The PDK used here is ASAP7 with modified .lib files: the timing, capacitance and power values were changed, while the .lef, .gds and wire RC files are unchanged. All results below are for the modified .lib, and differ from what the original PDK gives.

File: src/rtl/fifo_pkg.sv
// Shared definitions for the byte FIFO and its downstream drain stages.
//   uart_tx_state_t           : fifo_uart_tx FSM state encoding
//   UART_DATA_BITS            : data bits per UART frame
//   UART_DEFAULT_CLKS_PER_BIT : default bit period in clock cycles
package fifo_pkg;

    localparam int unsigned UART_DATA_BITS            = 8;
    localparam int unsigned UART_DEFAULT_CLKS_PER_BIT = 16;

    typedef enum logic [2:0] {
        StIdle,
        StLoad,
        StStart,
        StData,
        StStop
    } uart_tx_state_t;

endpackage

File: src/rtl/baud_counter.sv
// Bit-period timer for the UART transmitter.
//   clk   : system clock
//   rst   : synchronous reset, active-high
//   clear : holds the timer at 0 (used while no bit is on the line)
//   tick  : high on the last cycle of each CLKS_PER_BIT-cycle bit period
module baud_counter #(
    parameter int unsigned CLKS_PER_BIT = 16
) (
    input  logic clk,
    input  logic rst,
    input  logic clear,
    output logic tick
);

    localparam logic [7:0] LastCnt = 8'(CLKS_PER_BIT - 1);

    logic [7:0] cnt_q, cnt_d;

    assign tick = (cnt_q == LastCnt);

    always_comb begin
        cnt_d = cnt_q + 8'd1;
        if (clear || tick) begin
            cnt_d = 8'd0;
        end
    end

    always_ff @(posedge clk) begin
        if (rst) begin
            cnt_q <= 8'd0;
        end else begin
            cnt_q <= cnt_d;
        end
    end

endmodule

File: src/rtl/fifo_uart_tx.sv
// FIFO drain stage: pops bytes from the FIFO read port and sends each as an
// 8N1 UART frame (start bit, 8 data bits LSB first, stop bit).
//   clk          : system clock
//   rst          : synchronous reset, active-high
//   tx_en        : permits new frames to start; a frame in flight always completes
//   fifo_empty   : FIFO has no data
//   fifo_rd_data : FIFO read data, valid the cycle after fifo_pop
//   fifo_pop     : one-cycle read strobe to the FIFO
//   tx           : UART line, idles high
//   busy         : high from the pop cycle through the last stop-bit cycle
//   sent_count   : completed frames, wraps at 256
module fifo_uart_tx
    import fifo_pkg::*;
#(
    parameter int unsigned CLKS_PER_BIT = UART_DEFAULT_CLKS_PER_BIT
) (
    input  logic       clk,
    input  logic       rst,
    input  logic       tx_en,
    input  logic       fifo_empty,
    input  logic [7:0] fifo_rd_data,
    output logic       fifo_pop,
    output logic       tx,
    output logic       busy,
    output logic [7:0] sent_count
);

    localparam logic [2:0] LastBitIdx = 3'(UART_DATA_BITS - 1);

    uart_tx_state_t state_q, state_d;
    logic [7:0]     shreg_q, shreg_d;
    logic [2:0]     bit_idx_q, bit_idx_d;
    logic [7:0]     sent_q, sent_d;
    logic           tx_q, tx_d;
    logic           busy_q, busy_d;
    logic           tick;
    logic           timer_clear;

    // Timer only runs while a bit is on the line; LOAD leaves it at 0 so the
    // start bit gets a full period.
    assign timer_clear = (state_q == StIdle) || (state_q == StLoad);

    baud_counter #(
        .CLKS_PER_BIT(CLKS_PER_BIT)
    ) u_baud_counter (
        .clk  (clk),
        .rst  (rst),
        .clear(timer_clear),
        .tick (tick)
    );

    // Gated by rst so no pop escapes while the block is being reset.
    assign fifo_pop = !rst && (state_q == StIdle) && tx_en && !fifo_empty;

    always_comb begin
        state_d   = state_q;
        shreg_d   = shreg_q;
        bit_idx_d = bit_idx_q;
        sent_d    = sent_q;

        unique case (state_q)
            StIdle: begin
                if (fifo_pop) begin
                    state_d = StLoad;
                end
            end
            StLoad: begin
                shreg_d   = fifo_rd_data;
                bit_idx_d = 3'd0;
                state_d   = StStart;
            end
            StStart: begin
                if (tick) begin
                    state_d = StData;
                end
            end
            StData: begin
                if (tick) begin
                    shreg_d   = {1'b0, shreg_q[7:1]};
                    bit_idx_d = bit_idx_q + 3'd1;
                    if (bit_idx_q == LastBitIdx) begin
                        state_d = StStop;
                    end
                end
            end
            StStop: begin
                if (tick) begin
                    sent_d  = sent_q + 8'd1;
                    state_d = StIdle;
                end
            end
            default: state_d = StIdle;
        endcase

        // Outputs are registered from the next state so tx changes on the
        // same edge that enters each bit.
        unique case (state_d)
            StStart: tx_d = 1'b0;
            StData:  tx_d = shreg_d[0];
            default: tx_d = 1'b1;
        endcase
        busy_d = (state_d != StIdle);
    end

    always_ff @(posedge clk) begin
        if (rst) begin
            state_q   <= StIdle;
            shreg_q   <= 8'd0;
            bit_idx_q <= 3'd0;
            sent_q    <= 8'd0;
            tx_q      <= 1'b1;
            busy_q    <= 1'b0;
        end else begin
            state_q   <= state_d;
            shreg_q   <= shreg_d;
            bit_idx_q <= bit_idx_d;
            sent_q    <= sent_d;
            tx_q      <= tx_d;
            busy_q    <= busy_d;
        end
    end

    assign tx         = tx_q;
    // The pop cycle is still IDLE in the register, so fold the strobe in.
    assign busy       = busy_q | fifo_pop;
    assign sent_count = sent_q;

endmodule
File: config.mk
export PLATFORM = asap7
export DESIGN_NAME = fifo_uart_tx
export DESIGN_NICKNAME = d
export VERILOG_FILES = /design/src/rtl/fifo_pkg.sv /design/src/rtl/baud_counter.sv /design/src/rtl/fifo_uart_tx.sv
export SDC_FILE = /design/constraint.sdc
export NUM_CORES = 1
export LEC_CHECK = 0
export ABC_CLOCK_PERIOD_IN_PS = 330
export BC_NLDM_LIB_FILES = /design/modified/asap7sc7p5t_AO_RVT_FF_nldm_211120.lib /design/modified/asap7sc7p5t_INVBUF_RVT_FF_nldm_220122.lib /design/modified/asap7sc7p5t_OA_RVT_FF_nldm_211120.lib /design/modified/asap7sc7p5t_SIMPLE_RVT_FF_nldm_211120.lib /design/modified/asap7sc7p5t_SEQ_RVT_FF_nldm_220123.lib
export BUFFER_PORTS_ARGS = -buffer_cell BUFx4_ASAP7_75t_R
export CAP_MARGIN = 10
export CORE_MARGIN = 1
export CORE_UTILIZATION = 51
export CORNER = BC
export DETAILED_ROUTE_END_ITERATION = 7
export PLACE_DENSITY = 0.75
export SLEW_MARGIN = 20
export SYNTH_ARGS = -nofsm -noshare
export SYNTH_HDL_FRONTEND = slang
export SYNTH_HIERARCHICAL = 1
export SYNTH_MINIMUM_KEEP_SIZE = 0
export SYNTH_SLANG_ARGS = --single-unit
File: constraint.sdc
# times in ps, capacitances in fF
create_clock -name clk -period 330 [get_ports clk]
set_clock_uncertainty 20 [all_clocks]
set_input_delay 33 -clock clk [delete_from_list [all_inputs] [get_ports clk]]
set_output_delay 33 -clock clk [all_outputs]
set_load 5 [all_outputs]
File: asap7_excerpts/config.mk
# Excerpt of asap7/config.mk
# A value set with ?= is a default, which the design's own settings replace.
export DONT_USE_CELLS          = *x1p*_ASAP7* *xp*_ASAP7*
export DONT_USE_CELLS          += SDF* ICG*
export IO_PLACER_H             ?= M4
export IO_PLACER_V             ?= M5
export MIN_ROUTING_LAYER       ?= M2
export MIN_CLK_ROUTING_LAYER   ?= M4
export MAX_ROUTING_LAYER       ?= M7
File: asap7_excerpts/tech.lef
# Excerpt of asap7/lef/asap7_tech_1x_201209.lef
LAYER M1
  TYPE ROUTING ;
  DIRECTION VERTICAL ;
  PITCH 0.036 ;
  WIDTH 0.018 ;
END M1
LAYER M2
  TYPE ROUTING ;
  DIRECTION HORIZONTAL ;
  WIDTH 0.018 ;
  PITCH 0.045 0.036 ;
END M2
LAYER M3
  TYPE ROUTING ;
  DIRECTION VERTICAL ;
  PITCH 0.036 ;
  WIDTH 0.018 ;
END M3
LAYER M4
  TYPE ROUTING ;
  DIRECTION HORIZONTAL ;
  PITCH 0.048 ;
  WIDTH 0.024 ;
END M4
LAYER M5
  TYPE ROUTING ;
  DIRECTION VERTICAL ;
  PITCH 0.048 ;
  WIDTH 0.024 ;
END M5
LAYER M6
  TYPE ROUTING ;
  DIRECTION HORIZONTAL ;
  PITCH 0.064 ;
  WIDTH 0.032 ;
END M6
LAYER M7
  TYPE ROUTING ;
  DIRECTION VERTICAL ;
  PITCH 0.064 ;
  WIDTH 0.032 ;
  TYPE ROUTING ;
  DIRECTION VERTICAL ;
END M7
# Excerpt of asap7/lef/asap7sc7p5t_28_R_1x_220121a.lef
SITE asap7sc7p5t
  CLASS CORE ;
  SIZE 0.054 BY 0.270 ;
END asap7sc7p5t
File: asap7_excerpts/setRC.tcl
# Excerpt of asap7/setRC.tcl
# Resistance in kohm and capacitance in fF, per um of wire. Final timing uses extracted values instead.
set_layer_rc -layer M2 -resistance 4.62311E-02 -capacitance 1.84542E-01
set_layer_rc -layer M3 -resistance 3.63251E-02 -capacitance 1.53955E-01
set_layer_rc -layer M4 -resistance 2.03083E-02 -capacitance 1.89434E-01
set_layer_rc -layer M5 -resistance 1.93005E-02 -capacitance 1.71593E-01
set_layer_rc -layer M6 -resistance 1.18619E-02 -capacitance 1.76146E-01
set_layer_rc -layer M7 -resistance 1.25311E-02 -capacitance 1.47030E-01
set_wire_rc -signal -resistance 3.23151E-02 -capacitance 1.73323E-01
set_wire_rc -clock -resistance 5.13971E-02 -capacitance 1.44549E-01
File: asap7_excerpts/modified/cells.lib
/* modified .lib: these are not the original PDK's values */
/* Excerpt of the modified library that the flow read. Cells: for some kinds of gate, the type with
   the most total area after synthesis of run 1. It also covers part of the worst setup path after
   layout of run 1. Delay tables are given for some arcs of that path, cut to the rows and columns
   near its slews and loads. Further tables are examples, with their first few index points only.
   Units and nominal conditions, the same in each file, are given once. Other cells, attributes and
   tables are omitted. */
/* /design/modified/asap7sc7p5t_AO_RVT_FF_nldm_211120.lib (modified) */
library (asap7sc7p5t_AO_RVT_FF_nldm_211120) {
  delay_model : table_lookup;
  capacitive_load_unit (1,ff);
  leakage_power_unit : "1pW";
  time_unit : "1ps";
  voltage_unit : "1V";
  nom_voltage : 0.77;
  lu_table_template (delay_template_7x7_x1) {
    variable_1 : input_net_transition;
    variable_2 : total_output_net_capacitance;
  }
  cell (AO222x2_ASAP7_75t_R) {
    area : 0.17496;
    leakage_power () {
      value : 183.879;
    }
    pin (Y) {
      direction : output;
      function : "(A1 * A2) + (B1 * B2) + (C1 * C2)";
      max_capacitance : 92.16;
    }
    pin (A1) {
      direction : input;
      capacitance : 0.550808;
      rise_capacitance : 0.543837;
      fall_capacitance : 0.550808;
    }
    pin (A2) {
      direction : input;
      capacitance : 0.520088;
      rise_capacitance : 0.520088;
      fall_capacitance : 0.519958;
    }
    pin (B1) {
      direction : input;
      capacitance : 0.547356;
      rise_capacitance : 0.540985;
      fall_capacitance : 0.547356;
    }
    pin (B2) {
      direction : input;
      capacitance : 0.505585;
      rise_capacitance : 0.505585;
      fall_capacitance : 0.504783;
    }
    pin (C1) {
      direction : input;
      capacitance : 0.587127;
      rise_capacitance : 0.587127;
      fall_capacitance : 0.587033;
    }
    pin (C2) {
      direction : input;
      capacitance : 0.548418;
      rise_capacitance : 0.548418;
      fall_capacitance : 0.541961;
    }
  }
  cell (AOI21x1_ASAP7_75t_R) {
    area : 0.11664;
    pin (Y) {
      direction : output;
      function : "(!A1 * !B) + (!A2 * !B)";
      max_capacitance : 23.04;
      timing () {
        related_pin : "A2";
        timing_sense : negative_unate;
        timing_type : combinational;
        cell_rise (delay_template_7x7_x1) {
          index_1 ("10, 20, 40, 80");
          index_2 ("0.72, 1.44");
          values ( \
            "11.2326, 13.6484", \
            "13.5482, 16.3393", \
            "16.8792, 20.2606", \
            "21.7629, 26.0428" \
          );
        }
      }
    }
    pin (A1) {
      direction : input;
      capacitance : 1.11581;
      rise_capacitance : 1.10095;
      fall_capacitance : 1.11581;
    }
    pin (A2) {
      direction : input;
      capacitance : 0.980793;
      rise_capacitance : 0.979956;
      fall_capacitance : 0.980793;
    }
    pin (B) {
      direction : input;
      capacitance : 1.11746;
      rise_capacitance : 1.11746;
      fall_capacitance : 1.11522;
    }
  }
}
/* /design/modified/asap7sc7p5t_INVBUF_RVT_FF_nldm_220122.lib (modified) */
library (asap7sc7p5t_INVBUF_RVT_FF_nldm_211120) {
  lu_table_template (delay_template_7x7_x1) {
    variable_1 : input_net_transition;
    variable_2 : total_output_net_capacitance;
  }
  power_lut_template (power_template_7x7_x1) {
    variable_1 : input_transition_time;
    variable_2 : total_output_net_capacitance;
  }
  cell (BUFx6f_ASAP7_75t_R) {
    area : 0.1458;
    leakage_power () {
      value : 461.846;
    }
    pin (Y) {
      direction : output;
      function : "A";
      max_capacitance : 184.32;
      timing () {
        related_pin : "A";
        timing_sense : positive_unate;
        timing_type : combinational;
        cell_rise (delay_template_7x7_x1) {
          index_1 ("5, 10");
          index_2 ("2.88, 5.76");
          values ( \
            "16.5458, 19.0599", \
            "18.8777, 21.379" \
          );
        }
      }
    }
    pin (A) {
      direction : input;
      capacitance : 1.43981;
      rise_capacitance : 1.43981;
      fall_capacitance : 1.43599;
    }
  }
  cell (INVx1_ASAP7_75t_R) {
    area : 0.04374;
    leakage_power () {
      value : 45.9888;
    }
    pin (Y) {
      direction : output;
      function : "!A";
      max_capacitance : 46.08;
      internal_power () {
        related_pin : "A";
        rise_power (power_template_7x7_x1) {
          index_1 ("5, 10");
          index_2 ("0.72, 1.44");
          values ( \
            "0.138941, 0.143097", \
            "0.133777, 0.136278" \
          );
        }
      }
    }
    pin (A) {
      direction : input;
      capacitance : 0.587996;
      rise_capacitance : 0.587963;
      fall_capacitance : 0.587996;
    }
  }
  cell (INVx5_ASAP7_75t_R) {
    area : 0.10206;
    pin (Y) {
      direction : output;
      function : "!A";
      max_capacitance : 184.32;
      timing () {
        related_pin : "A";
        timing_sense : negative_unate;
        timing_type : combinational;
        cell_fall (delay_template_7x7_x1) {
          index_1 ("10, 20, 40");
          index_2 ("2.88, 5.76");
          values ( \
            "6.35132, 8.51731", \
            "7.91671, 10.8236", \
            "9.84073, 13.7356" \
          );
        }
      }
    }
    pin (A) {
      direction : input;
      capacitance : 2.77644;
      rise_capacitance : 2.77644;
      fall_capacitance : 2.77103;
    }
  }
}
/* /design/modified/asap7sc7p5t_OA_RVT_FF_nldm_211120.lib (modified) */
library (asap7sc7p5t_OA_RVT_FF_nldm_211120) {
  lu_table_template (delay_template_7x7_x1) {
    variable_1 : input_net_transition;
    variable_2 : total_output_net_capacitance;
  }
  cell (OAI21x1_ASAP7_75t_R) {
    area : 0.11664;
    leakage_power () {
      value : 141.941;
    }
    pin (Y) {
      direction : output;
      function : "(!A1 * !A2) + (!B)";
      max_capacitance : 46.08;
      timing () {
        related_pin : "A1";
        timing_sense : negative_unate;
        timing_type : combinational;
        cell_rise (delay_template_7x7_x1) {
          index_1 ("5, 10, 20");
          index_2 ("0.72, 1.44, 2.88");
          values ( \
            "9.75885, 12.2113, 16.9562", \
            "11.6858, 14.0997, 18.8591", \
            "14.9016, 17.8874, 22.9856" \
          );
        }
      }
    }
    pin (A1) {
      direction : input;
      capacitance : 1.37552;
      rise_capacitance : 1.37552;
      fall_capacitance : 1.35966;
    }
    pin (A2) {
      direction : input;
      capacitance : 1.1976;
      rise_capacitance : 1.19615;
      fall_capacitance : 1.1976;
    }
    pin (B) {
      direction : input;
      capacitance : 1.53057;
      rise_capacitance : 1.52988;
      fall_capacitance : 1.53057;
    }
  }
}
/* /design/modified/asap7sc7p5t_SIMPLE_RVT_FF_nldm_211120.lib (modified) */
library (asap7sc7p5t_SIMPLE_RVT_FF_nldm_250407) {
  lu_table_template (delay_template_7x7) {
    variable_1 : input_net_transition;
    variable_2 : total_output_net_capacitance;
  }
  power_lut_template (power_template_7x7) {
    variable_1 : input_transition_time;
    variable_2 : total_output_net_capacitance;
  }
  cell (AND2x2_ASAP7_75t_R) {
    area : 0.08748;
    cell_leakage_power : 129.773;
    leakage_power () {
      value : 129.773;
    }
    pin (Y) {
      direction : output;
      function : "(A * B)";
      max_capacitance : 92.16;
      internal_power () {
        related_pin : "B";
        rise_power (power_template_7x7) {
          index_1 ("5, 10");
          index_2 ("1.44, 2.88");
          values ( \
            "0.646771, 0.668369", \
            "0.636991, 0.65587" \
          );
        }
      }
    }
    pin (A) {
      direction : input;
      capacitance : 0.667322;
      rise_capacitance : 0.667322;
      fall_capacitance : 0.653998;
    }
    pin (B) {
      direction : input;
      capacitance : 0.680873;
      rise_capacitance : 0.679844;
      fall_capacitance : 0.680873;
    }
  }
  cell (AND3x4_ASAP7_75t_R) {
    area : 0.20412;
    pin (Y) {
      direction : output;
      function : "(A * B * C)";
      max_capacitance : 184.32;
      timing () {
        related_pin : "B";
        timing_sense : positive_unate;
        timing_type : combinational;
        cell_rise (delay_template_7x7) {
          index_1 ("5, 10, 20");
          index_2 ("5.76, 11.52");
          values ( \
            "28.3285, 34.3012", \
            "29.7204, 35.6945", \
            "32.2686, 38.245" \
          );
        }
      }
    }
    pin (A) {
      direction : input;
      capacitance : 1.28061;
      rise_capacitance : 1.27821;
      fall_capacitance : 1.28061;
    }
    pin (B) {
      direction : input;
      capacitance : 1.22804;
      rise_capacitance : 1.22804;
      fall_capacitance : 1.18995;
    }
    pin (C) {
      direction : input;
      capacitance : 1.2699;
      rise_capacitance : 1.2699;
      fall_capacitance : 1.2305;
    }
  }
  cell (NAND2x1_ASAP7_75t_R) {
    area : 0.08748;
    cell_leakage_power : 200.082;
    leakage_power () {
      value : 200.082;
    }
    pin (Y) {
      direction : output;
      function : "(!A) + (!B)";
      max_capacitance : 46.08;
      timing () {
        related_pin : "A";
        timing_sense : negative_unate;
        timing_type : combinational;
        cell_rise (delay_template_7x7) {
          index_1 ("5, 10");
          index_2 ("0.72, 1.44, 2.88");
          values ( \
            "9.77122, 12.2941, 17.1981", \
            "11.8364, 14.3743, 19.3118" \
          );
        }
      }
    }
    pin (A) {
      direction : input;
      capacitance : 1.30557;
      rise_capacitance : 1.30557;
      fall_capacitance : 1.26483;
    }
    pin (B) {
      direction : input;
      capacitance : 1.30747;
      rise_capacitance : 1.30552;
      fall_capacitance : 1.30747;
    }
  }
  cell (NOR2x1_ASAP7_75t_R) {
    area : 0.08748;
    cell_leakage_power : 70.1855;
    leakage_power () {
      value : 70.1855;
    }
    pin (Y) {
      direction : output;
      function : "(!A * !B)";
      max_capacitance : 46.08;
      timing () {
        related_pin : "A";
        timing_sense : negative_unate;
        timing_type : combinational;
        cell_rise (delay_template_7x7) {
          index_1 ("5, 10, 20");
          index_2 ("0.72, 1.44");
          values ( \
            "11.0517, 14.1287", \
            "13.0369, 16.2121", \
            "15.5943, 19.3801" \
          );
        }
      }
    }
    pin (A) {
      direction : input;
      capacitance : 1.00228;
      rise_capacitance : 0.96853;
      fall_capacitance : 1.00228;
    }
    pin (B) {
      direction : input;
      capacitance : 1.01585;
      rise_capacitance : 1.01585;
      fall_capacitance : 1.01405;
    }
  }
  cell (OR3x1_ASAP7_75t_R) {
    area : 0.08748;
    cell_leakage_power : 115.763;
    leakage_power () {
      value : 115.763;
    }
    pin (Y) {
      direction : output;
      function : "(A) + (B) + (C)";
      max_capacitance : 46.08;
    }
    pin (A) {
      direction : input;
      capacitance : 0.751749;
      rise_capacitance : 0.751749;
      fall_capacitance : 0.750337;
    }
    pin (B) {
      direction : input;
      capacitance : 0.705165;
      rise_capacitance : 0.691679;
      fall_capacitance : 0.705165;
    }
    pin (C) {
      direction : input;
      capacitance : 0.743208;
      rise_capacitance : 0.728137;
      fall_capacitance : 0.743208;
    }
  }
  cell (OR5x2_ASAP7_75t_R) {
    area : 0.13122;
    pin (Y) {
      direction : output;
      function : "(A) + (B) + (C) + (D) + (E)";
      max_capacitance : 92.16;
      timing () {
        related_pin : "C";
        timing_sense : positive_unate;
        timing_type : combinational;
        cell_fall (delay_template_7x7) {
          index_1 ("5, 10, 20, 40");
          index_2 ("1.44, 2.88, 5.76");
          values ( \
            "53.6024, 58.8007, 67.1031", \
            "55.0105, 60.2108, 68.5102", \
            "57.6052, 62.7963, 71.0976", \
            "62.6987, 67.8764, 76.1736" \
          );
        }
      }
    }
    pin (A) {
      direction : input;
      capacitance : 0.652352;
      rise_capacitance : 0.652352;
      fall_capacitance : 0.650626;
    }
    pin (B) {
      direction : input;
      capacitance : 0.600924;
      rise_capacitance : 0.587852;
      fall_capacitance : 0.600924;
    }
    pin (C) {
      direction : input;
      capacitance : 0.598637;
      rise_capacitance : 0.58477;
      fall_capacitance : 0.598637;
    }
    pin (D) {
      direction : input;
      capacitance : 0.598494;
      rise_capacitance : 0.583766;
      fall_capacitance : 0.598494;
    }
    pin (E) {
      direction : input;
      capacitance : 0.646763;
      rise_capacitance : 0.631189;
      fall_capacitance : 0.646763;
    }
  }
  cell (XNOR2x2_ASAP7_75t_R) {
    area : 0.16038;
    cell_leakage_power : 216.111;
    leakage_power () {
      value : 216.111;
    }
    pin (Y) {
      direction : output;
      function : "(A * B) + (!A * !B)";
      max_capacitance : 92.16;
      timing () {
        related_pin : "A";
        timing_sense : non_unate;
        timing_type : combinational;
        cell_rise (delay_template_7x7) {
          index_1 ("5, 10, 20");
          index_2 ("1.44, 2.88, 5.76");
          values ( \
            "26.9559, 29.9035, 35.1955", \
            "28.4579, 31.4125, 36.6993", \
            "31.0868, 34.0376, 39.338" \
          );
        }
      }
    }
    pin (A) {
      direction : input;
      capacitance : 1.34198;
      rise_capacitance : 1.33403;
      fall_capacitance : 1.34198;
    }
    pin (B) {
      direction : input;
      capacitance : 1.25778;
      rise_capacitance : 1.25778;
      fall_capacitance : 1.13859;
    }
  }
}
/* /design/modified/asap7sc7p5t_SEQ_RVT_FF_nldm_220123.lib (modified) */
library (asap7sc7p5t_SEQ_RVT_FF_nldm_220123) {
  lu_table_template (delay_template_7x7) {
    variable_1 : input_net_transition;
    variable_2 : total_output_net_capacitance;
  }
  power_lut_template (passive_power_template_7x1) {
    variable_1 : input_transition_time;
  }
  cell (DFFHQNx1_ASAP7_75t_R) {
    area : 0.2916;
    leakage_power () {
      value : 420.447;
    }
    pin (QN) {
      direction : output;
      function : "IQN";
      max_capacitance : 46.08;
    }
    pin (CLK) {
      direction : input;
      capacitance : 0.621192;
      rise_capacitance : 0.615764;
      fall_capacitance : 0.621192;
      internal_power () {
        when : "(!D * !QN)";
        fall_power (passive_power_template_7x1) {
          index_1 ("5, 10");
          values ( \
            "0.715339, 0.709565" \
          );
        }
      }
    }
    pin (D) {
      direction : input;
      capacitance : 0.739406;
      rise_capacitance : 0.739406;
      fall_capacitance : 0.736915;
    }
    ff (IQN,IQNN) {
      clocked_on : "CLK";
      next_state : "!D";
    }
  }
  cell (DFFHQNx2_ASAP7_75t_R) {
    area : 0.30618;
    pin (QN) {
      direction : output;
      function : "IQN";
      max_capacitance : 92.16;
      timing () {
        related_pin : "CLK";
        timing_sense : non_unate;
        timing_type : rising_edge;
        cell_fall (delay_template_7x7) {
          index_1 ("20, 40");
          index_2 ("1.44, 2.88");
          values ( \
            "74.6777, 81.5777", \
            "81.362, 88.2564" \
          );
        }
      }
    }
    pin (CLK) {
      direction : input;
      capacitance : 0.621131;
      rise_capacitance : 0.615724;
      fall_capacitance : 0.621131;
    }
    pin (D) {
      direction : input;
      capacitance : 0.739648;
      rise_capacitance : 0.739648;
      fall_capacitance : 0.737124;
    }
    ff (IQN,IQNN) {
      clocked_on : "CLK";
      next_state : "!D";
    }
  }
}
(results with the modified .lib)
-- Word level (Yosys, flattened, before mapping)
Index checks and enable logic that the tools add are counted.
- add/subtract/negate cells: 3
- equal/unequal tests: 9
- mux-type cells: 11
- bitwise operators: 1
- reduce and logical (&&, ||, !) cells: 13
- operators by type and width (cell ; count):
    $mux 3 ; 6
    $add 8x1->8 const B ; 2
    $pmux 8 s2 ; 1
    $pmux 3 s5 ; 1
    $eq 3x2->1 const B ; 4
    $eq 8x4->1 const B ; 1
    $mux 8 ; 1
    $eq 3x3->1 const B ; 2
    $pmux 3 s2 ; 1
    $reduce_and 2->1 ; 2
    $add 3x1->3 const B ; 1
    $eq 3x1->1 const B ; 1
    $logic_and 1x1->1 ; 3
    $logic_not 3->1 ; 1
    $reduce_bool 3->1 ; 1
    $logic_not 1->1 ; 2
    $logic_or 1x1->1 ; 2
    $ne 2x1->1 const B ; 1
    $pmux 1 s2 ; 1
    $reduce_bool 2->1 ; 1
    $reduce_or 2->1 ; 1
    $or 1x1->1 ; 1
- register bits after elaboration: 32
- input bits: 12
- output and inout bits: 11
- logic and storage cells: 45

-- Longest topological paths before layout
Gate-level depths: netlist of run 1.
- depth after elaboration: 8
- mapped depth: 8
- gate-level depth less buffers: 8

-- By module
Netlist of run 1, hierarchy kept.
- by module, submodules not included (module ; instances ; cells each ; area each (um2) ; seq. area each (um2)):
    fifo_uart_tx ; 1 ; 129 ; 17.015 ; 6.998
    baud_counter ; 1 ; 34 ; 4.943 ; 2.333

-- Least setup slack after synthesis of run 1
OpenSTA, ideal clock, no wires.
- kind: flip-flop to flip-flop
- from: register u_baud_counter.cnt_q[0]
- to: register sent_q[3], in the netlist sent_count[3]
- library setup time: 25.8 ps
- data arrival time: 339.8 ps
- required time: 284.2 ps
- slack: -55.6 ps
- stages on the path, launching flop included: 8
- path buffers: 0
- clock period less this slack: 385.6 ps
- path through: DFFHQNx1 > OR4x1 > INVx1 > AND3x1 > INVx1 > OR5x2 > XNOR2x2 > AND2x2
- cells in the longest elaborated chain, start to end: 2
- ends and longest elaborated chain (what ; line ; RTL):
    start: declaration ; baud_counter.sv:17 ; logic [7:0] cnt_q, cnt_d;
    start signal: assignment ; baud_counter.sv:32 ; cnt_q <= cnt_d;
    $eq 8x4->1 ; baud_counter.sv:19 ; assign tick = (cnt_q == LastCnt);
    net tick ; fifo_uart_tx.sv:36 ; logic tick;
    $reduce_and 2->1 (no source line) ; -- ;
    end signal: assignment ; fifo_uart_tx.sv:117 ; sent_q <= sent_d;
    end: declaration ; fifo_uart_tx.sv:33 ; logic [7:0] sent_q, sent_d;
The timed path passes the listed nets, and every way through them passes these cells.
A chain may end at the register's enable or synchronous reset.

-- Worst setup path in the final report of run 1
- from: register u_baud_counter.cnt_q[0]
- to: register sent_q[6], in the netlist sent_count[6]
The elaborated chain is that of the path after synthesis.

-- The excerpt's cells in the synthesized netlist of run 1
- cells by type (library cell ; count ; total area (um2)):
    DFFHQNx1 ; 32 ; 9.331
    AND2x2 ; 16 ; 1.400
    INVx1 ; 28 ; 1.225
    OAI21x1 ; 10 ; 1.166
    AO222x2 ; 6 ; 1.050
    OR3x1 ; 9 ; 0.787
    NAND2x1 ; 4 ; 0.350
    XNOR2x2 ; 2 ; 0.321
    BUFx6f ; 2 ; 0.292
    OR5x2 ; 2 ; 0.262
    NOR2x1 ; 2 ; 0.175
    AOI21x1 ; 1 ; 0.117
    other types (22) ; 49 ; 5.482
    all cells ; 163 ; 21.957

-- Cell delays on the worst setup path of the routed design of run 1
Extracted parasitics: loads include the wires, and delays are computed at the effective capacitance, not at the whole load.
- kind: flip-flop to flip-flop
- clock arrival at the launching flip-flop: 59.8 ps
- arc by arc (library cell ; timing arc ; edges ; input wire delay (ps) ; slew at the input (ps) ; fanout ; load (fF) ; arc delay (ps) ; output arrival (ps)):
    DFFHQNx2 ; CLK -> QN ; rise -> fall ; 0.0 ; 38.6 ; 2 ; 1.82 ; 82.7 ; 142.5
    OR4x1 ; A -> Y ; fall -> fall ; 0.2 ; 29.3 ; 2 ; 1.42 ; 44.3 ; 186.9
    INVx1 ; A -> Y ; fall -> rise ; 0.1 ; 20.4 ; 1 ; 1.27 ; 13.1 ; 200.1
    AND3x4 ; B -> Y ; rise -> rise ; 0.1 ; 15.7 ; 6 ; 7.29 ; 32.2 ; 232.4
    INVx5 ; A -> Y ; rise -> fall ; 1.4 ; 23.1 ; 5 ; 4.29 ; 9.4 ; 243.2
    OR5x2 ; C -> Y ; fall -> fall ; 0.7 ; 12.8 ; 5 ; 5.01 ; 66.8 ; 310.7
    OR3x1 ; C -> Y ; fall -> fall ; 0.7 ; 36.6 ; 2 ; 2.06 ; 41.9 ; 353.3
    AOI21x1 ; A2 -> Y ; fall -> rise ; 0.1 ; 24.0 ; 1 ; 0.78 ; 14.4 ; 367.8
- data arrival time: 367.9 ps
- required time: 350.4 ps
- slack: -17.4 ps

(results with the modified .lib)
==> results of run 1 <==
==> through the flow <==
| step | area, um2 | instances | util |
|---|---|---|---|
| 2_1_floorplan | 22.13 | 163 | - |
| 3_3_place_gp | 26.05 | 237 | 0.6154 |
| 3_5_place_dp | 26.05 | 237 | 0.6154 |
| 4_1_cts | 27.64 | 257 | 0.6529 |
| 5_1_grt | 27.82 | 259 | 0.6570 |
| 6_report | 27.82 | 259 | 0.6570 |
==> power groups by stage <==
| stage | combinational (mW) | sequential, mW | clock, mW |
|---|---|---|---|
| global placement | 0.0228 | 0.152 | 0 |
| finish | 0.0269 | 0.146 | 0.104 |
| floorplan | 0.0148 | 0.151 | 0 |
| global route | 0.0278 | 0.146 | 0.108 |
| detailed placement | 0.0231 | 0.152 | 0 |
| CTS | 0.0270 | 0.146 | 0.105 |
==> path summary, 6_finish.rpt <==
kind / from / to / slack, ps / cells after the start
max: u_baud_counter/cnt_q[0] / sent_count[6] / -17 / 7
min: rst / bit_idx_q[2] / 5 / 4
max reg2reg: u_baud_counter/cnt_q[0] / sent_count[6] / -17 / 7
min reg2reg: bit_idx_q[2] / bit_idx_q[2] / 52 / 1
==> per-layer routing <==
| metal | vias to the layer above | share of wire | wire length [um] | GRT usage |
|---|---|---|---|---|
| M5 | 0 | 0.057 | 22 | 0.02989 |
| M1 | 664 | - | - | - |
| M4 | 24 | 0.065 | 25 | 0.02414 |
| M6 | 0 | 0 | 0 | 0 |
| M7 | - | 0 | 0 | 0 |
| M3 | 65 | 0.50 | 193 | 0.1359 |
| M2 | 873 | 0.38 | 144 | 0.1392 |
==> registers in the layout, summed over array words and instances (netlist names) <==
| name | cells |
|---|---|
| sent_count | 8 |
| bit_idx_q | 3 |
| u_baud_counter/cnt_q | 8 |
| tx | 1 |
| state_q | 3 |
| shreg_q | 8 |
| busy_q | 1 |
==> cells by family after synthesis <==
group / count (synthesis) / synth area share
AND/OR/NAND/NOR: 63 / 0.2769
XOR/XNOR: 4 / 0.02922
flip-flops: 32 / 0.4250
AO/OA/AOI/OAI: 31 / 0.1899
buffers and inverters: 33 / 0.07902
==> cell type report <==
class / instances / area, um2 / share of cell area
multi-input cells: 99 / 11.10 / 0.3988
flip-flops and latches: 32 / 9.360 / 0.3365
repair buffers: 44 / 4.039 / 0.1452
well taps: 48 / 1.400 / 0.05031
inverters: 28 / 1.283 / 0.04612
clock buffers: 7 / 0.5978 / 0.02149
clock inverters: 1 / 0.04374 / 0.001572
==> repair_timing <==
| item | 4_1_cts | 5_1_grt |
|---|---|---|
| pin swaps | 6 | 5 |
| setup endpoints to repair | 18 | 13 |
| hold buffers | 9 | 0 |
| gates cloned | 1 | 0 |
| endpoints found under the hold margin | 10 | 0 |
| gates resized for setup | 2 | 0 |
| setup buffers | 2 | 2 |
==> worst reg2reg max path, stage by stage (launching register included) <==
cell      delay [ps]
DFFHQNx2          83
OR4x1             44
INVx1             13
AND3x4            32
INVx5             11
OR5x2             68
OR3x1             43
AOI21x1           15
==> synthesized netlist by cell type (2+ instances only) <==
library cell,instances
NAND2x1,4
AOI211x1,2
OA211x2,6
OR2x2,4
BUFx2,3
AND3x1,9
AND2x2,16
XOR2x2,2
OR3x1,9
DFFHQNx1,32
BUFx6f,2
NOR2x1,2
OAI21x1,10
OR5x2,2
OR4x2,3
OR4x1,2
INVx1,28
AO222x2,6
XNOR2x2,2
AO21x1,2
AND4x1,2
OR5x1,2
AND3x2,2
==> results.toml, run 1 <==
[run_status]
status = "finished with violations"
violations = "negative setup slack"

[yosys]
netlist_instances = 163
synth_area_leaders = "DFFHQNx1, AND2x2, INVx1"
ys_types = 34
postSynthNetCount = 175
synth_ff_type = "DFFHQNx1"
yosysTopAreaCell = "DFFHQNx1"
synth-seq-area-share = 0.4250
synthArstFlopShare = 0
synth_top_area_frac = 0.4250
yosys_warnings = 33
synth_area_um2 = 21.96
synth.avg_cell_area_um2 = 0.1347
synth_seq_cells = 32

[power_and_ir_drop]
seq_power_share = 0.527
switching_power_mw = 0.06710
power_density_nw_per_um2 = 9945
pwr-share-clk = 0.375
power_frac_comb = 0.097
ir_drop_mv = 2.210
p_int_mw = 0.2095
sw_frac_of_total = 0.2425
p_total_mw = 0.2767
leakagePower_nw = 36.67

[grt]
overflow = 0
grt_max_degree = 13
grt.total_usage = 0.06773
grt_first_pass_wirelength_um = 657
first_global_vias = 1603

[timing]
holdWs_ps = 4.633
drv_slew = 0
rsz0062_at_grt = "yes"
setup_ws_ps = -17.44
period_minus_slack_ps = 347.4
max_freq_mhz = 2878
tns_ps = -73.48
finalHoldViolCount = 0
relSlewSlack = 0.7370
timing.final.crit_share = 1.053
tightest_slew_ps = 84.15
finalSetupViolCount = 9

[final_layout]
final_common_cell = "DFFHQNx1"
syn_to_final_growth_pct = 26.70
layout_common_cells = "DFFHQNx1, INVx1, BUFx4"
n_antenna_cell = 0
n_fill_cell = 221
drive_above_1_share = 0.4929
fin_nets = 222

[worst_setup_path]
endpoint_kind = "register"
crit_buf_inv = 2
cp_max_fo = 6
cp-start-kind = "register"
arrival_ps = 368
crit_family = "simple AND/OR/NAND/NOR gates"
required_ps = 350
worstPathCellList = "OR4x1, INVx1, AND3x4, INVx5, OR5x2, OR3x1, AOI21x1"
cpPeakStageDelay_ps = 83
crit_slowest_cell = "DFFHQNx2"
path_class = "reg2reg"

[clocking]
clk_pin_slew_ps = 39
cts_tree = "built"
cts_sinks = 32
cts-root-buf = "BUFx2"
worstSkewPairLatency_ps = 60
clockBufferDepth = 2
cts_inserted_buffers = 5
htreeDepth = 2

[floorplanning]
die_height_um = 8.561
initial_utilization = 0.5186
die_width_um = 8.561
rows = 24
die_area_um2 = 73.29
io_pins = 23
core_um2 = 42.34

[drt]
wl_per_cell_um = 1.483
wl_um = 384
drc = 0
via_per_inst = 6.278
postRouteAntennaNets = 0
drtPass1Iterations = 4
drt_iter0_drc = 32
vias = 1626

[placement]
io_buffers = 22
pre_cts_ws_ps = -23.38
place_congestion = 0.5117
dp_hpwl_um = 288.3

[hold_path]
min_path_type = "in2reg"

[run]
max_cap_viol_count = 0
No activity file was read; power rests on OpenSTA's default activity.
==> run 2: changes to the inputs <==
--- a/config.mk
+++ b/config.mk
@@ -9,11 +9,13 @@
 export BC_NLDM_LIB_FILES = /design/modified/asap7sc7p5t_AO_RVT_FF_nldm_211120.lib /design/modified/asap7sc7p5t_INVBUF_RVT_FF_nldm_220122.lib /design/modified/asap7sc7p5t_OA_RVT_FF_nldm_211120.lib /design/modified/asap7sc7p5t_SIMPLE_RVT_FF_nldm_211120.lib /design/modified/asap7sc7p5t_SEQ_RVT_FF_nldm_220123.lib
 export BUFFER_PORTS_ARGS = -buffer_cell BUFx4_ASAP7_75t_R
 export CAP_MARGIN = 10
+export CORE_ASPECT_RATIO = 1.2
 export CORE_MARGIN = 1
 export CORE_UTILIZATION = 51
 export CORNER = BC
 export DETAILED_ROUTE_END_ITERATION = 7
 export PLACE_DENSITY = 0.75
+export RECOVER_POWER = 50
 export SLEW_MARGIN = 20
 export SYNTH_ARGS = -nofsm -noshare
 export SYNTH_HDL_FRONTEND = slang
(results with the modified .lib)
==> results.toml, run 2 (synthesis gave the netlist of run 1 again) <==
[final_layout]
layout_common_cells = "DFFHQNx1, INVx1, BUFx4"
final_common_cell = "DFFHQNx1"
n_antenna_cell = 0
drive_above_1_share = 0.5234
instances_no_fill = 266
fin_nets = 225
syn_to_final_growth_pct = 29.48
fin_area_um2 = 28.43

[placement]
place_congestion = 0.4909
dp_hpwl_um = 279.5
dpl.cell_count = 242
io_buffers = 22
place_area_um2 = 26.26

[timing]
drv_slew = 0
tns_ps = -9.071
period_minus_slack_ps = 336.3
setup_ws_ps = -6.302
max_freq_mhz = 2974
rsz0062_at_grt = "yes"
finalSetupViolCount = 2
tightest_slew_ps = 69.77
relSlewSlack = 0.7820
timing.final.crit_share = 1.019
finalHoldViolCount = 0

[floorplanning]
die_width_um = 7.989
io_pins = 23
die_height_um = 9.187
rows = 26
die_area_um2 = 73.39
initial_utilization = 0.5266
core_um2 = 41.70

[power_and_ir_drop]
leakagePower_nw = 37.58
sw_frac_of_total = 0.2546
p_total_mw = 0.2718
pwr-share-clk = 0.363
p_int_mw = 0.2026
power_frac_comb = 0.101
power_density_nw_per_um2 = 9560
seq_power_share = 0.536
ir_drop_mv = 1.821
switching_power_mw = 0.06919

[worst_setup_path]
arrival_ps = 356
path_class = "reg2reg"
r2r_start = "u_baud_counter/cnt_q[0]"
cp_max_fo = 5
timing.critical_path.from = "u_baud_counter/cnt_q[0]"
required_ps = 350
endpoint_kind = "register"
cp-start-kind = "register"

[clocking]
cts-root-buf = "BUFx2"
cts_inserted_buffers = 5
htreeDepth = 2
cts_sinks = 32
worstSkewPairLatency_ps = 60
cts_tree = "built"
clk_pin_slew_ps = 38
clockBufferDepth = 2

[hold_path]
hp-start = "rst"
min_path_type = "in2reg"

[drt]
drc = 0
postRouteAntennaNets = 0
vias = 1605
drt_iter0_drc = 26
wl_per_cell_um = 1.436
via_per_inst = 6.034
wl_um = 382
drtPass1Iterations = 2

[run]
max_cap_viol_count = 0

[run_status]
violations = "negative setup slack"
status = "finished with violations"

[grt]
grt_first_pass_wirelength_um = 642
overflow = 0
grt_max_degree = 14
first_global_vias = 1573
grt.total_usage = 0.06550
==> run 2: per-layer routing <==
layer | vias to the layer above | track usage | part of all wire | wire length, um
M7 | - | 0 | 0 | 0
M4 | 24 | 0.02439 | 0.052 | 20
M3 | 61 | 0.1429 | 0.53 | 204
M1 | 670 | - | - | -
M6 | 0 | 0 | 0 | 0
M5 | 0 | 0.03125 | 0.058 | 22
M2 | 850 | 0.1189 | 0.35 | 135
==> run 2: final timing paths <==
| path | end | slack, ps | depth (start not counted) |
|---|---|---|---|
| max | sent_count[6] | -6 | 7 |
| min | state_q[2] | 5 | 4 |
| max reg2reg | sent_count[6] | -6 | 7 |
| min reg2reg | bit_idx_q[2] | 53 | 1 |
==> run 2: what timing repair did <==
action                                  CTS  global route
pin swaps                                 7             9
endpoints found under the setup margin   17            10
endpoints found under the hold margin    10             0
hold buffers                              9             0
resized for setup                         4             2
setup buffers                             4             2
cloned                                    0             1
==> run 2: layout make-up <==
| cell class | count | area, um2 |
|---|---|---|
| clock buffers | 6 | 0.4811 |
| flip-flops and latches | 32 | 9.375 |
| multi-input cells | 99 | 11.34 |
| repair buffers | 47 | 4.287 |
| well taps | 52 | 1.516 |
| fillers | 226 | 13.27 |
| inverters | 28 | 1.283 |
| clock inverters | 2 | 0.1458 |
==> run 2: metrics by stage <==
step / hold slack (ps) / setup slack [ps] / util
CTS: 4.225 / -14.66 / 0.6703
floorplan: 3.937 / -32.74 / -
detailed placement: 34.60 / -13.21 / 0.6297
finish: 5.491 / -6.302 / 0.6818
global route: 2.760 / -11.86 / 0.6818
global placement: 35.15 / -8.902 / 0.6297
==> run 2: power by group through the flow <==
| stage | Sequential [mW] | Clock [mW] | Combinational, mW |
|---|---|---|---|
| global placement | 0.152 | 0 | 0.0224 |
| CTS | 0.146 | 0.100 | 0.0269 |
| finish | 0.146 | 0.0986 | 0.0275 |
| global route | 0.146 | 0.104 | 0.0285 |
| detailed placement | 0.152 | 0 | 0.0226 |
| floorplan | 0.151 | 0 | 0.0148 |
==> run 2: worst max-delay path, cell delays in order (launching register included) <==
cell and delay, ps:
DFFHQNx2 82, OR4x1 44, INVx1 13, AND3x4 32
INVx5 8, OR5x2 60, OR3x1 42, AOI21x1 15
==> run 3: changes to the inputs <==
--- a/config.mk
+++ b/config.mk
@@ -16,6 +16,7 @@
 export DETAILED_ROUTE_END_ITERATION = 7
 export PLACE_DENSITY = 0.75
 export RECOVER_POWER = 50
+export REMOVE_ABC_BUFFERS = 1
 export SLEW_MARGIN = 20
 export SYNTH_ARGS = -nofsm -noshare
 export SYNTH_HDL_FRONTEND = slang
(results with the modified .lib)
==> results.toml, run 3 (synthesis gave the netlist of run 1 again) <==
[final_layout]
final_util = 0.6769
drive_above_1_share = 0.5047
fin_nets = 225
n_antenna_cell = 0
fin_area_um2 = 28.23
final_common_cell = "DFFHQNx1"
syn_to_final_growth_pct = 28.56
layout_common_cells = "DFFHQNx1, INVx1, BUFx4"
n_fill_cell = 229

[grt]
grt_max_degree = 13
overflow = 0
grt.total_usage = 0.06903
first_global_vias = 1631
grt_first_pass_wirelength_um = 672

[power_and_ir_drop]
power_frac_comb = 0.097
sw_frac_of_total = 0.2481
switching_power_mw = 0.06958
power_density_nw_per_um2 = 9936
seq_power_share = 0.519
pwr-share-clk = 0.384
p_int_mw = 0.2108
leakagePower_nw = 37.32
ir_drop_mv = 2.400

[floorplanning]
die_height_um = 9.187
die_area_um2 = 73.39
initial_utilization = 0.5266
core_um2 = 41.70
io_pins = 23
die_width_um = 7.989
rows = 26

[drt]
wl_per_cell_um = 1.511
drc = 0
vias = 1637
route.m3.wl_um = 209
postRouteAntennaNets = 0
via_per_inst = 6.154
wl_m4_um = 22
drtPass1Iterations = 2
drt_iter0_drc = 23
drt-m2-wl_um = 151
wl_um = 402
highest_layer = "M5"

[clocking]
cts_sinks = 32
clockBufferDepth = 2
cts_tree = "built"
worstSkewPairLatency_ps = 60
cts_inserted_buffers = 5
cts-root-buf = "BUFx2"
htreeDepth = 2
clk_pin_slew_ps = 39

[run]
max_cap_viol_count = 0

[timing]
drv_slew = 0
finalHoldViolCount = 0
relSlewSlack = 0.7590
max_freq_mhz = 2925
tightest_slew_ps = 77.13
rsz0062_at_grt = "yes"
timing.final.crit_share = 1.036
finalSetupViolCount = 3
setup_ws_ps = -11.86
period_minus_slack_ps = 341.9

[run_status]
violations = "negative setup slack"
status = "finished with violations"

[placement]
dp_hpwl_um = 296.1
place_congestion = 0.5032
io_buffers = 22
place_area_um2 = 26.43

[worst_setup_path]
path_class = "reg2reg"
cp-start-kind = "register"
worstPathCellList = "OR4x1, INVx1, AND3x4, INVx5, OR5x2, OR3x1, AOI21x1"
cpPeakStageDelay_ps = 76
cp_max_fo = 6
required_ps = 349
arrival_ps = 361
endpoint_kind = "register"
crit_slowest_cell = "DFFHQNx1"

[hold_path]
min_path_type = "in2reg"
[run 3: metal layers]
layer  up-vias  GRT usage
M7           -          0
M6           0          0
M5           0    0.03125
M4          19    0.01940
M3          80     0.1484
M2         868     0.1346
M1         670          -
[run 3: area by class of cell]
cell class              count  area, um2  share of cell area
multi-input cells          99      11.11              0.3936
clock buffers               7     0.5978             0.02118
clock inverters             1    0.08748            0.003099
flip-flops and latches     32      9.346              0.3311
inverters                  28      1.283             0.04545
well taps                  52      1.516             0.05372
repair buffers             47      4.287              0.1519
[run 3: worst paths after layout]
path	from	to	slack, ps	cells after the start
max	u_baud_counter/cnt_q[3]	sent_count[6]	-12	7
min	rst	bit_idx_q[2]	5	4
max reg2reg	u_baud_counter/cnt_q[3]	sent_count[6]	-12	7
min reg2reg	sent_count[6]	sent_count[6]	54	1
[run 3: repair_timing]
action                     CTS  global route
resized for setup            7             1
hold endpoints to repair    10             0
gates cloned                 0             1
setup buffers                3             0
pin swaps                    4             7
hold buffers                 9             0
setup endpoints to repair   12             9
[run 3: critical path, delay by kind of cell (launching register included)]
family	cells	cell delay, ps
AOI/OAI and AO/OA	1	15
buffers and inverters	2	23
DFF	1	76
and+or+nand+nor	4	186
[run 3: power groups by stage]
stage | Combinational, mW | Clock [mW] | Sequential (mW)
floorplan | 0.0125 | 0 | 0.152
global placement | 0.0231 | 0 | 0.151
detailed placement | 0.0234 | 0 | 0.151
CTS | 0.0274 | 0.109 | 0.146
global route | 0.0281 | 0.113 | 0.146
finish | 0.0272 | 0.108 | 0.146
[run 3: stage by stage]
step | cells | TNS, ps | worst slack [ps] | power (mW) | hold WS, ps
detailed placement | 246 | -74.62 | -16.77 | 0.1748 | 34.48
global route | 266 | -30.69 | -15.01 | 0.2874 | 2.564
global placement | 246 | -47.00 | -11.65 | 0.1744 | 35.31
finish | 266 | -15.57 | -11.86 | 0.2805 | 5.062
CTS | 266 | -14.12 | -12.35 | 0.2819 | 3.098
floorplan | 158 | -820.3 | -57.18 | 0.1643 | 3.937
